File: src/rtl/fall_ctrl.sv
// Active-brick sequencer: spawn, gravity fall, lock delay, commit handshake, respawn.
// Drives pos/brick_type/dir into the drop/collision datapath and reacts to its
// landing position and legality flags. All outputs come straight from flops.
module fall_ctrl #(
  parameter int unsigned GRAVITY_CYCLES = 25000000,
  parameter int unsigned SOFT_CYCLES    = 2500000,
  parameter int unsigned LOCK_CYCLES    = 12500000,
  parameter int unsigned SPAWN_POS      = (19 << 5) | 4,
  parameter int unsigned CNT_W          = 25,
  parameter int unsigned POS_LEN        = 10,
  parameter int unsigned BRICK_LEN      = 3,
  parameter int unsigned DIR_LEN        = 2
) (
  input  logic                 clk,
  input  logic                 rst_n,
  input  logic                 start,
  input  logic [BRICK_LEN-1:0] next_type,
  output logic                 next_req,
  input  logic                 spawn_ok,
  input  logic [POS_LEN-1:0]   land_pos,
  input  logic                 soft_drop,
  input  logic                 hard_drop,
  input  logic                 rot_req,
  input  logic                 rot_ok,
  input  logic                 commit_ack,
  output logic [POS_LEN-1:0]   pos,
  output logic [BRICK_LEN-1:0] brick_type,
  output logic [DIR_LEN-1:0]   dir,
  output logic                 active,
  output logic                 commit_req,
  output logic                 game_over
);

  typedef enum logic [2:0] {
    S_IDLE,
    S_SPAWN,
    S_CHECK,
    S_FALL,
    S_LOCK,
    S_COMMIT,
    S_OVER
  } state_t;

  localparam logic [CNT_W-1:0]   GRAV_LAST = CNT_W'(GRAVITY_CYCLES - 1);
  localparam logic [CNT_W-1:0]   SOFT_LAST = CNT_W'(SOFT_CYCLES - 1);
  localparam logic [CNT_W-1:0]   LOCK_LAST = CNT_W'(LOCK_CYCLES - 1);
  localparam logic [POS_LEN-1:0] SPAWN_P   = POS_LEN'(SPAWN_POS);
  localparam logic [POS_LEN-1:0] ROW_STEP  = POS_LEN'(32);

  state_t               state_q;
  logic [CNT_W-1:0]     timer_q;
  logic [POS_LEN-1:0]   pos_q;
  logic [BRICK_LEN-1:0] type_q;
  logic [DIR_LEN-1:0]   dir_q;
  logic                 next_req_q;
  logic                 active_q;
  logic                 commit_req_q;
  logic                 game_over_q;

  logic step_due;
  logic rot_go;
  logic grounded;

  // Gravity step and rotation qualifiers; a mid-count soft_drop raise steps at once.
  always_comb begin
    step_due = soft_drop ? (timer_q >= SOFT_LAST) : (timer_q >= GRAV_LAST);
    rot_go   = rot_req && rot_ok;
    grounded = (land_pos == pos_q);
  end

  // Brick life-cycle FSM; output flags are loaded on the edge entering each state.
  always_ff @(posedge clk or negedge rst_n) begin
    if (!rst_n) begin
      state_q      <= S_IDLE;
      timer_q      <= '0;
      pos_q        <= SPAWN_P;
      type_q       <= '0;
      dir_q        <= '0;
      next_req_q   <= 1'b0;
      active_q     <= 1'b0;
      commit_req_q <= 1'b0;
      game_over_q  <= 1'b0;
    end else begin
      next_req_q <= 1'b0;
      case (state_q)
        S_IDLE: begin
          if (start) begin
            state_q    <= S_SPAWN;
            next_req_q <= 1'b1;
          end
        end
        S_SPAWN: begin
          pos_q   <= SPAWN_P;
          type_q  <= next_type;
          dir_q   <= '0;
          state_q <= S_CHECK;
        end
        S_CHECK: begin
          timer_q <= '0;
          if (spawn_ok) begin
            state_q  <= S_FALL;
            active_q <= 1'b1;
          end else begin
            state_q     <= S_OVER;
            game_over_q <= 1'b1;
          end
        end
        S_FALL: begin
          if (hard_drop) begin
            pos_q        <= land_pos;
            state_q      <= S_COMMIT;
            active_q     <= 1'b0;
            commit_req_q <= 1'b1;
          end else if (step_due) begin
            timer_q <= '0;
            if (grounded) begin
              state_q <= S_LOCK;
            end else begin
              pos_q <= pos_q - ROW_STEP;
            end
          end else begin
            timer_q <= timer_q + CNT_W'(1);
            if (rot_go) begin
              dir_q <= dir_q + DIR_LEN'(1);
            end
          end
        end
        S_LOCK: begin
          // Losing ground wins over expiry; rotation is still allowed on that cycle.
          if (hard_drop) begin
            pos_q        <= land_pos;
            state_q      <= S_COMMIT;
            active_q     <= 1'b0;
            commit_req_q <= 1'b1;
          end else if (!grounded) begin
            state_q <= S_FALL;
            timer_q <= '0;
            if (rot_go) begin
              dir_q <= dir_q + DIR_LEN'(1);
            end
          end else if (timer_q >= LOCK_LAST) begin
            state_q      <= S_COMMIT;
            active_q     <= 1'b0;
            commit_req_q <= 1'b1;
          end else begin
            timer_q <= timer_q + CNT_W'(1);
            if (rot_go) begin
              dir_q <= dir_q + DIR_LEN'(1);
            end
          end
        end
        S_COMMIT: begin
          if (commit_ack) begin
            commit_req_q <= 1'b0;
            state_q      <= S_SPAWN;
            next_req_q   <= 1'b1;
          end
        end
        S_OVER: begin
          if (start) begin
            game_over_q <= 1'b0;
            state_q     <= S_SPAWN;
            next_req_q  <= 1'b1;
          end
        end
        default: begin
          state_q <= S_IDLE;
        end
      endcase
    end
  end

  assign pos        = pos_q;
  assign brick_type = type_q;
  assign dir        = dir_q;
  assign next_req   = next_req_q;
  assign active     = active_q;
  assign commit_req = commit_req_q;
  assign game_over  = game_over_q;

endmodule

File: config.mk
export PLATFORM = asap7
export DESIGN_NAME = fall_ctrl
export DESIGN_NICKNAME = d
export VERILOG_FILES = /design/src/rtl/fall_ctrl.sv
export SDC_FILE = /design/constraint.sdc
export NUM_CORES = 1
export LEC_CHECK = 0
export ABC_AREA = 1
export BUFFER_PORTS_ARGS = -buffer_cell BUFx2_ASAP7_75t_R
export CAP_MARGIN = 5
export CORE_MARGIN = 1
export CORE_UTILIZATION = 57
export CORNER = TC
export DETAILED_ROUTE_END_ITERATION = 10
export GPL_TIMING_DRIVEN = 0
export PLACE_DENSITY = 0.79
export SETUP_SLACK_MARGIN = 10.0
export SLEW_MARGIN = 25
export SYNTH_ARGS = -nofsm -noshare
export SYNTH_HDL_FRONTEND = slang
export SYNTH_SLANG_ARGS = --single-unit
File: constraint.sdc
# times in ps, capacitances in fF
create_clock -name clk -period 520 [get_ports clk]
set_input_delay 78 -clock clk [delete_from_list [all_inputs] [get_ports clk]]
set_output_delay 78 -clock clk [all_outputs]
set_load 2 [all_outputs]
# --- Word level (Yosys, flattened, before mapping) ---
# Index checks and enable logic that the tools add are counted.
# W data, S select, Z words.
word_totals:
  reg_bits: 47
  latchBits: 0
  mem_bits_rw: 0
  n_memories: 0
  romBits: 0
op_classes:
  add_sub_neg: 3
  div_mod_pow: 0
  eq_ne: 24
  mux: 47
  n_mul: 0
  shift: 0
  n_bitwise: 0
  n_reduce_logical: 14
  n_lt_le_gt_ge: 3
op_table:
  columns: ["op", "n"]
  rows:
  - ["$mux W25", 5]
  - ["$pmux W25 S3", 1]
  - ["$mux W10", 4]
  - ["$pmux W10 S3", 1]
  - ["$mux W3", 9]
  - ["$add A25 B1 Y25 const B", 1]
  - ["$ge A25 B22 Y1 const B", 1]
  - ["$ge A25 B24 Y1 const B", 1]
  - ["$ge A25 B25 Y1 const B", 1]
  - ["$reduce_and A5 Y1", 4]
  - ["$ne A2 B2 Y1 const B", 9]
  - ["$ne A3 B3 Y1 const B", 6]
  - ["$pmux W3 S6", 1]
  - ["$mux W1", 15]
  - ["$mux W2", 6]
  - ["$eq A10 B10 Y1", 1]
  - ["$sub A10 B6 Y10 const B", 1]
  - ["$eq A3 B3 Y1 const B", 3]
  - ["$reduce_bool A3 Y1", 3]
  - ["$reduce_and A4 Y1", 2]
  - ["$eq A3 B2 Y1 const B", 2]
  - ["$pmux W1 S3", 2]
  - ["$pmux W2 S3", 1]
  - ["$ne A4 B4 Y1 const B", 1]
  - ["other kinds (9)", 10]

# --- Logic depth before layout (Yosys ltp) ---
# Gate-level depths: netlist (run 1).
depth:
  ltp_word: 6
  mapped_depth: 13
  depth_no_buf: 11

# --- Least setup slack after synthesis (run 1) ---
# No wires, ideal clock.
synth_timing:
  kind: "reg2reg"
  startpoint: "reg state_q[1]"
  endpoint: "reg timer_q[9]"
  path_slack_ps: 180.8
  arrival_ps: 310.7
  setup_ps: 28.6
  path_buffers: 2
  path_stages_with_launch: 11
  path_cell_list: "DFFASRHQNx1 -> INVx2 -> AND3x4 -> AND2x4 -> INVx2 -> AND3x4 -> AOI21x1 -> BUFx6f -> BUFx12f -> AOI21x1 -> NOR3x1"
synth_between:
  elab_chain_len: 3
  word_cells_on_any_way: 9
  cone_classes: "eq/ne: 6; mux: 1; reduce/logical: 2"
synth_lines:
  columns: ["item", "line_no", "text"]
  rows:
  - ["start, declared", "50", "state_t state_q;"]
  - ["start signal, assigned", "74", "state_q <= S_IDLE;"]
  - ["start signal, assigned", "88", "state_q <= S_SPAWN;"]
  - ["start signal, assigned", "96", "state_q <= S_CHECK;"]
  - ["$eq A3 B3 Y1 / $eq A3 B2 Y1 (equally long branches)", "85", "case (state_q)"]
  - ["$ne A3 B3 Y1 (no line) (tied with other cells)", null, null]
  - ["$reduce_and A4 Y1 (no line)", null, null]
  - ["end signal, assigned", "122", "timer_q <= timer_q + CNT_W'(1);"]
  - ["end signal, assigned", "146", "timer_q <= timer_q + CNT_W'(1);"]
  - ["end, declared", "51", "logic [CNT_W-1:0] timer_q;"]
# Parallel ways exist; a longest one is shown, timed or not.
# A chain may end at the register's enable or synchronous reset.

# --- Worst setup path after layout (run 1) ---
layout_timing:
  startpoint: "reg state_q[1]"
  endpoint: "reg timer_q[0]"
# The elaborated chain is that of the path after synthesis.

==> results.py, run 1 <==
metrics = {
    "clock_tree": {
        "ctsResizeCount": 0,
        "postCtsHoldBufs": 0,
        "numCtsBuffers": 5,
        "clk-insertion-delay-late_ps": 59,
        "htree_levels": 2,
        "cts_setup_buffers": 0,
        "clock_sinks": 47,
        "clockBufferDepth": 2,
        "cts_tree": "done",
        "clock_tree.root_cell": "BUFx2",
        "path_clk_slew_ps": 45,
    },
    "floorplan": {
        "dieWidth_um": 12.15,
        "start_util": 0.5826,
        "fp.dieH_um": 12.15,
        "core.rowCount": 37,
        "core_area_um2": 100.9,
        "io_pins": 41,
        "dieArea_um2": 147.7,
    },
    "logic_synthesis": {
        "yosysUniqueCellTypes": 35,
        "ys_ff_latch": 47,
        "netlist_area_um2": 58.77,
        "syn_inst": 464,
        "seq_area_frac_synth": 0.3032,
        "synth-warning-count": 1,
        "avgSynthCellArea_um2": 0.1267,
    },
    "global_route": {
        "grt_pass1_wl_um": 1784,
        "grt_start_max_net_pins": 48,
        "grtUsageTotal": 0.09097,
        "grt-ovfl-total": 0,
        "first_global_vias": 3967,
    },
    "outcome": {
        "run_status": "finished clean",
    },
    "power": {
        "p_leak_nw": 49.63,
        "power_density_nw_per_um2": 8416,
        "vdd_drop_max_v": 0.003920,
    },
    "sta": {
        "tns_ps": 0,
        "min_period_ps": 376.0,
        "max_slew_margin": 0.7081,
        "fin_skew_ps": 5.939,
        "worstMarginPinSlew_ps": 93.39,
        "hold_violations": 0,
        "finalMaxSlewViolations": 0,
        "rsz0062_at_grt": "no",
        "fmax_mhz": 2660,
        "fin_crit_sh": 0.7231,
        "setup_viol": 0,
        "hold_ws_ps": 17.91,
    },
    "worst_setup_path": {
        "crit_required_ps": 560,
        "path_max_fanout": 10,
        "rrSetupSlack_ps": 144,
        "crit_arrival_ps": 416,
        "end_kind": "register",
        "cp-start-kind": "register",
        "crit_type": "register to register",
    },
    "flow_run": {
        "cap_viol_max_count": 0,
    },
    "routing": {
        "dr.pass1.iters": 3,
        "ant_nets": 0,
        "drcViolationCount": 0,
        "first_iter_violations": 42,
        "vias_per_cell": 6.342,
        "routedWlPerCell_um": 1.658,
        "routed_wl_um": 1051,
        "vias": 4021,
    },
    "finish": {
        "post-route-cell-area_um2": 67.17,
        "final_cell_mix": "NAND2x1, INVx1, NOR2x1, BUFx2",
        "num_antenna_cells": 0,
        "nets": 581,
        "drive_gt1_frac": 0.2446,
        "final_common_cell": "NAND2x1",
        "syn_to_final_growth_pct": 14.29,
    },
    "place": {
        "dpl.hpwl_um": 838.4,
        "gp_congestion": 0.5167,
        "dpl_cell_area_um2": 65.86,
        "portBuffers": 40,
    },
    "worst_hold_path": {
        "hold_class": "input port to async pin",
    },
}
## sequential cells by signal, indices dropped and copies added, names as in the netlist
register / cells
active: 1
brick_type: 3
commit_req: 1
dir: 2
game_over: 1
next_req: 1
pos: 10
state_q: 3
timer_q: 25
## routing by layer
layer / vias up / track usage / wire (um)
M6: 0 / 0 / 0
M4: 30 / 0.01720 / 65
M3: 151 / 0.2001 / 564
M1: 1611 / - / -
M5: 0 / 0.02474 / 31
M2: 2229 / 0.1989 / 389
M7: - / 0 / 0
## power by group
| group | total [mW] | leakage [nW] | internal, mW | switching (mW) |
|---|---|---|---|---|
| Combinational | 0.364 | 41.5 | 0.148 | 0.215 |
| Clock | 0.0614 | 0.964 | 0.0251 | 0.0363 |
| Sequential | 0.140 | 7.19 | 0.116 | 0.0244 |
| Total | 0.565 | 49.6 | 0.289 | 0.276 |
## metrics by stage
step,worst slack (ps),instances,util,power [mW]
after floorplan,180.8,510,-,0.4468
after global placement,142.5,624,0.6528,0.5027
after detailed placement,140.9,624,0.6528,0.5070
after CTS,146.0,632,0.6609,0.5663
after global routing,131.3,634,0.6658,0.5893
final,144.0,634,0.6658,0.5653
## cell families after synthesis
group / count (synthesis) / synth area share
AOI/OAI and AO/OA: 90 / 0.1729
xor gates and xnor gates: 25 / 0.06822
adders and majority gates: 1 / 0.002233
buffers and inverters: 86 / 0.08435
DFF: 47 / 0.3032
other: 1 / 0.0007442
and+or+nand+nor: 214 / 0.3684
## cells in the mapped netlist (all sizes together)
master / instances / area share
NAND2: 82 / 0.12
INV: 70 / 0.054
NOR2: 59 / 0.092
DFFASRHQN: 47 / 0.30
OAI21: 37 / 0.073
XOR2: 23 / 0.063
AND3: 21 / 0.037
AO21: 19 / 0.028
AOI21: 18 / 0.036
NAND3: 18 / 0.049
BUF: 16 / 0.030
AND2: 15 / 0.024
NOR3: 11 / 0.030
OA21: 7 / 0.012
AO221: 3 / 0.0074
OR2: 3 / 0.0045
AND4: 2 / 0.0035
AO31: 2 / 0.0079
AO32: 2 / 0.0040
OA211: 2 / 0.0040
OR4: 2 / 0.0035
XNOR2: 2 / 0.0055
MAJ: 1 / 0.0022
OR3: 1 / 0.0015
TIEHI: 1 / 0.00074
## worst max-delay path, stage by stage, from the launching register on
cell,delay (ps)
DFFASRHQNx1,93
INVx2,28
AND3x4,39
AND2x4,27
INVx2,16
AND3x4,30
AOI21x1,31
BUFx6f,33
BUFx12f,23
NAND2x1,16
AOI21x1,16
## cell type report
cell class	instances	area (um^2)
Multi-Input combinational cell	330	35.95
Fill cell	571	33.71
Sequential cell	47	17.82
Timing Repair Buffer	42	3.412
Inverter	70	3.193
Tap cell	74	2.158
Tie cell	47	2.056
Buffer	16	1.764
Clock buffer	7	0.7436
Clock inverter	1	0.07290
## final timing paths
kind | startpoint | endpoint | depth (start not counted)
setup / recovery | state_q[1] | timer_q[0] | 10
hold / removal | rst_n | pos[0] | 1
setup reg to reg | state_q[1] | timer_q[0] | 10
hold reg to reg | game_over | game_over | 1
max in group asynchronous | rst_n | pos[5] | 3
min in group clk | next_type[1] | brick_type[1] | 2
(Power assumes the default switching activity.)
==> inputs of run 2 (changes only) <==
==> constraint.sdc (replaced) <==
# times in ps, capacitances in fF
create_clock -name clk -period 360 [get_ports clk]
set_input_delay 54 -clock clk [delete_from_list [all_inputs] [get_ports clk]]
set_output_delay 54 -clock clk [all_outputs]
set_load 2 [all_outputs]
==> run 2 against run 1 <==
Against the previous run:
- clock power is 44% higher
- clock-buffer cell count stayed put
- total power is 52% higher
- sequential power is 39% higher
- fmax is 11% higher
- core utilization is 2.6 points higher
- critical endpoint is now timer_q[23]
- largest cell class unchanged
==> results.py, run 2 (synthesized netlist as in run 1, its figures left out) <==
metrics = {
    "sta": {
        "fin_skew_ps": 6.555,
        "min_period_ps": 339.1,
        "hold_violations": 0,
        "rsz0062_at_grt": "yes",
        "hold_ws_ps": 5.877,
        "fin_ws_ps": 20.88,
        "finalMaxSlewViolations": 0,
        "fin_crit_sh": 0.9420,
        "worstMarginPinSlew_ps": 90.08,
        "setup_viol": 0,
        "fmax_mhz": 2949,
        "max_slew_margin": 0.7185,
    },
    "finish": {
        "fillCellCount": 558,
        "nets": 607,
        "drive_gt1_frac": 0.2901,
        "regMostFlops": "timer_q",
        "final_cell_mix": "NAND2x1, INVx1, NOR2x1, BUFx2",
        "num_antenna_cells": 0,
        "largest_register_ffs": 25,
        "post-route-cell-area_um2": 69.79,
        "utilization": 0.6919,
        "final_common_cell": "NAND2x1",
        "syn_to_final_growth_pct": 18.75,
    },
    "global_route": {
        "grt-ovfl-total": 0,
        "first_global_vias": 4007,
        "grtUsageTotal": 0.09229,
        "grt_pass1_wl_um": 1806,
        "grt_start_max_net_pins": 48,
    },
    "worst_setup_path": {
        "path_max_fanout": 10,
        "crit_type": "register to register",
        "cp-start-kind": "register",
        "crit_arrival_ps": 378,
        "critPathBufInv": 2,
        "slowest_stage": "DFFASRHQNx1",
        "slowest_delay_ps": 76,
        "crit_chain": "BUFx3, AND2x2, NAND2x1, NOR2x1, NAND3x1, NOR2x1, NOR2x1, OAI21x1, NAND2x2, BUFx6f, OAI21x1, OAI21x1",
        "cp_top_family": "simple AND/OR/NAND/NOR gates",
        "end_kind": "register",
        "crit_required_ps": 399,
    },
    "floorplan": {
        "io_pins": 41,
        "core_area_um2": 100.9,
        "start_util": 0.5826,
        "dieWidth_um": 12.15,
        "dieArea_um2": 147.7,
        "core.rowCount": 37,
        "fp.dieH_um": 12.15,
    },
    "routing": {
        "dr.max_layer_used": "M5",
        "dr.pass1.iters": 4,
        "routedWlPerCell_um": 1.635,
        "wl_m4_um": 71,
        "wl_m2_um": 395,
        "routed_wl_um": 1079,
        "first_iter_violations": 75,
        "ant_nets": 0,
        "dr_wl_m3_um": 580,
        "drcViolationCount": 0,
        "vias": 4104,
        "vias_per_cell": 6.218,
    },
    "clock_tree": {
        "clk-insertion-delay-late_ps": 59,
        "cts_tree": "done",
        "numCtsBuffers": 5,
        "clock_sinks": 47,
        "clock_tree.root_cell": "BUFx2",
        "path_clk_slew_ps": 45,
        "clockBufferDepth": 2,
        "htree_levels": 2,
    },
    "place": {
        "dpl_cell_area_um2": 65.86,
        "gp_congestion": 0.5167,
        "portBuffers": 40,
        "dpl.hpwl_um": 838.4,
        "place_worst_setup_slack_ps": -10.08,
    },
    "outcome": {
        "run_status": "finished clean",
    },
    "power": {
        "p_leak_nw": 54.14,
        "p_total_mw": 0.8590,
        "power_density_nw_per_um2": 12310,
        "vdd_drop_max_v": 0.005905,
    },
    "worst_hold_path": {
        "hold_class": "input port to register",
    },
    "flow_run": {
        "cap_viol_max_count": 0,
    },
}
[run 2: cell count changes in the layout (fill, tap and decap cells not counted), sizes merged]
cell | previous run | this run
BUF | 65 | 91
[run 2: where the power goes]
part | internal [mW] | leakage (nW) | switching, mW | total [mW]
clock network | 0.0363 | 0.964 | 0.0521 | 0.0883
registers | 0.167 | 7.19 | 0.0283 | 0.195
logic | 0.247 | 46.0 | 0.328 | 0.575
[run 2: per-stage QoR]
stage	TNS, ps	instances
5_1_grt	0	660
4_1_cts	0	641
2_1_floorplan	0	510
6_report	0	660
3_3_place_gp	-24.72	624
3_5_place_dp	-39.90	624
[run 2: path summary, 6_finish.rpt]
path                         startpoint       endpoint  slack, ps  depth (start not counted)
max                         timer_q[17]    timer_q[23]         21                         12
min                        next_type[1]  brick_type[1]          6                          2
max reg2reg                 timer_q[17]    timer_q[23]         21                         12
min reg2reg                   game_over      game_over         55                          1
max in group asynchronous         rst_n         pos[5]        245                          4
min in group asynchronous         rst_n         pos[0]         10                          2
[run 2: what timing repair did]
action,4_1_cts,5_1_grt
endpoints found under the setup margin,28,28
hold buffers,0,1
setup buffers,9,16
endpoints found under the hold margin,0,12
resized for setup,2,5
pin swaps,0,3
[run 2: cell type report]
type                       instances  area (um^2)  area share
multi-input combinational        330        36.20      0.5187
sequential                        47        17.82      0.2553
timing repair buffer              68        5.730     0.08210
inverter                          70        3.251     0.04658
tap                               74        2.158     0.03092
tie                               47        2.056     0.02945
buffer                            16        1.764     0.02528
clock buffer                       7       0.7436     0.01065
clock inverter                     1      0.07290    0.001044
[run 2: per-layer routing]
layer	track usage	up-vias
M6	0	0
M7	0	-
M5	0.02474	0
M1	-	1662
M2	0.2009	2255
M3	0.2042	157
M4	0.01720	30
==> inputs of run 3 (changes only) <==
--- a/config.mk
+++ b/config.mk
@@ -9,11 +9,11 @@
 export BUFFER_PORTS_ARGS = -buffer_cell BUFx2_ASAP7_75t_R
 export CAP_MARGIN = 5
 export CORE_MARGIN = 1
-export CORE_UTILIZATION = 57
+export CORE_UTILIZATION = 51
 export CORNER = TC
 export DETAILED_ROUTE_END_ITERATION = 10
 export GPL_TIMING_DRIVEN = 0
-export PLACE_DENSITY = 0.79
+export PLACE_DENSITY = 0.72
 export SETUP_SLACK_MARGIN = 10.0
 export SLEW_MARGIN = 25
 export SYNTH_ARGS = -nofsm -noshare
==> run 3 against run 2 <==
Against the previous run:
- sequential share of layout area up 0.42 points
- die area increased by 9.8%
- fmax shrank 1.0%
- via count is 0.49% higher
==> results.py, run 3 (synthesized netlist as in run 1, its figures left out) <==
metrics = {
    "sta": {
        "finalMaxSlewViolations": 0,
        "hold_ws_ps": 10.28,
        "rsz0062_at_grt": "yes",
        "max_slew_margin": 0.3179,
        "fmax_mhz": 2918,
        "min_period_ps": 342.6,
        "fin_crit_sh": 0.9518,
        "hold_violations": 0,
        "worstMarginPinSlew_ps": 218.3,
        "setup_viol": 0,
        "fin_skew_ps": 3.989,
        "fin_ws_ps": 17.35,
    },
    "finish": {
        "post-route-cell-area_um2": 68.66,
        "drive_gt1_frac": 0.2730,
        "num_antenna_cells": 0,
        "largest_register_ffs": 25,
        "regMostFlops": "timer_q",
        "syn_to_final_growth_pct": 16.82,
        "nets": 596,
        "fillCellCount": 624,
        "final_cell_mix": "NAND2x1, INVx1, NOR2x1, DFFASRHQNx1, TIEHIx1",
        "utilization": 0.6098,
        "final_common_cell": "NAND2x1",
    },
    "global_route": {
        "grtUsageTotal": 0.08514,
        "grt-ovfl-total": 0,
        "grt_pass1_wl_um": 1809,
        "first_global_vias": 3938,
        "grt_start_max_net_pins": 48,
    },
    "flow_run": {
        "cap_viol_max_count": 0,
    },
    "routing": {
        "vias": 4124,
        "first_iter_violations": 53,
        "vias_per_cell": 6.315,
        "routedWlPerCell_um": 1.708,
        "wl_m2_um": 424,
        "ant_nets": 0,
        "drcViolationCount": 0,
        "dr_wl_m3_um": 605,
        "dr.pass1.iters": 2,
        "routed_wl_um": 1115,
        "wl_m4_um": 55,
    },
    "floorplan": {
        "dieWidth_um": 12.73,
        "dieArea_um2": 162.2,
        "fp.dieH_um": 12.73,
        "io_pins": 41,
        "core.rowCount": 39,
        "core_area_um2": 112.6,
        "start_util": 0.5220,
    },
    "place": {
        "dpl_cell_area_um2": 65.97,
        "place_worst_setup_slack_ps": -9.813,
        "dpl.hpwl_um": 840,
        "gp_congestion": 0.5388,
        "portBuffers": 40,
    },
    "power": {
        "p_leak_nw": 52.12,
        "vdd_drop_max_v": 0.006892,
        "power_density_nw_per_um2": 12510,
        "p_total_mw": 0.8590,
    },
    "clock_tree": {
        "htree_levels": 2,
        "numCtsBuffers": 5,
        "cts_tree": "done",
        "clk-insertion-delay-late_ps": 60,
        "clock_tree.root_cell": "BUFx4",
        "postCtsHoldBufs": 0,
        "clock_sinks": 47,
        "clockBufferDepth": 2,
        "path_clk_slew_ps": 28,
    },
    "worst_hold_path": {
        "hold_class": "input port to register",
    },
    "worst_setup_path": {
        "crit_type": "register to register",
        "cp-start-kind": "register",
        "crit_arrival_ps": 384,
        "crit_required_ps": 402,
        "path_max_fanout": 10,
        "end_kind": "register",
    },
    "outcome": {
        "run_status": "finished clean",
    },
}
-- run 3: what timing repair did --
action | CTS | global route
pin swaps | 1 | 2
setup endpoints to repair | 22 | 23
gates resized for setup | 3 | 2
setup buffers | 7 | 10
-- run 3: final cells by class --
| class | count | area [um^2] | share of cell area |
|---|---|---|---|
| sequential | 47 | 17.82 | 0.2595 |
| tap | 78 | 2.274 | 0.03313 |
| inverter | 70 | 3.237 | 0.04714 |
| multi-input combinational | 330 | 36.14 | 0.5264 |
| tie | 47 | 2.056 | 0.02994 |
| clock buffer | 7 | 0.8894 | 0.01295 |
| buffer | 16 | 1.764 | 0.02570 |
| timing repair buffer | 57 | 4.403 | 0.06413 |
| clock inverter | 1 | 0.07290 | 0.001062 |
-- run 3: final timing paths --
check	startpoint	end	slack [ps]	cells after the start
worst max-delay path	state_q[2]	timer_q[0]	17	11
worst min-delay path	next_type[2]	brick_type[2]	10	2
worst max register to register	state_q[2]	timer_q[0]	17	11
worst min register to register	game_over	game_over	56	1
max in group asynchronous	rst_n	pos[6]	237	1
min in group asynchronous	rst_n	pos[1]	34	1
-- run 3: routing by layer --
| metal | track usage | vias to the layer above | part of all wire |
|---|---|---|---|
| M7 | 0 | - | 0 |
| M6 | 0 | 0 | 0 |
| M5 | 0.02143 | 0 | 0.026 |
| M4 | 0.01563 | 28 | 0.049 |
| M3 | 0.1885 | 161 | 0.54 |
| M2 | 0.1863 | 2295 | 0.38 |
| M1 | - | 1640 | - |
-- run 3: per-stage QoR --
stage / cells / setup TNS (ps)
final: 653 / 0
after global routing: 653 / 0
after CTS: 643 / 0
after detailed placement: 628 / -49.27
after global placement: 628 / -39.50
after floorplan: 510 / 0
-- run 3: where the power goes --
part	total (mW)	internal, mW	leakage [nW]	switching [mW]
clock	0.100	0.0473	1.22	0.0528
combinational	0.563	0.233	43.7	0.330
sequential	0.196	0.168	7.19	0.0284
-- run 3: critical path, cell delays in order, from the launching register on --
cell         delay [ps]
DFFASRHQNx1          64
BUFx6f               26
INVx3                14
AND3x4               34
AND2x4               23
INVx2                11
AND3x4               30
AOI21x1              29
BUFx6f               32
BUFx12f              23
NAND2x1              16
AOI21x1              15
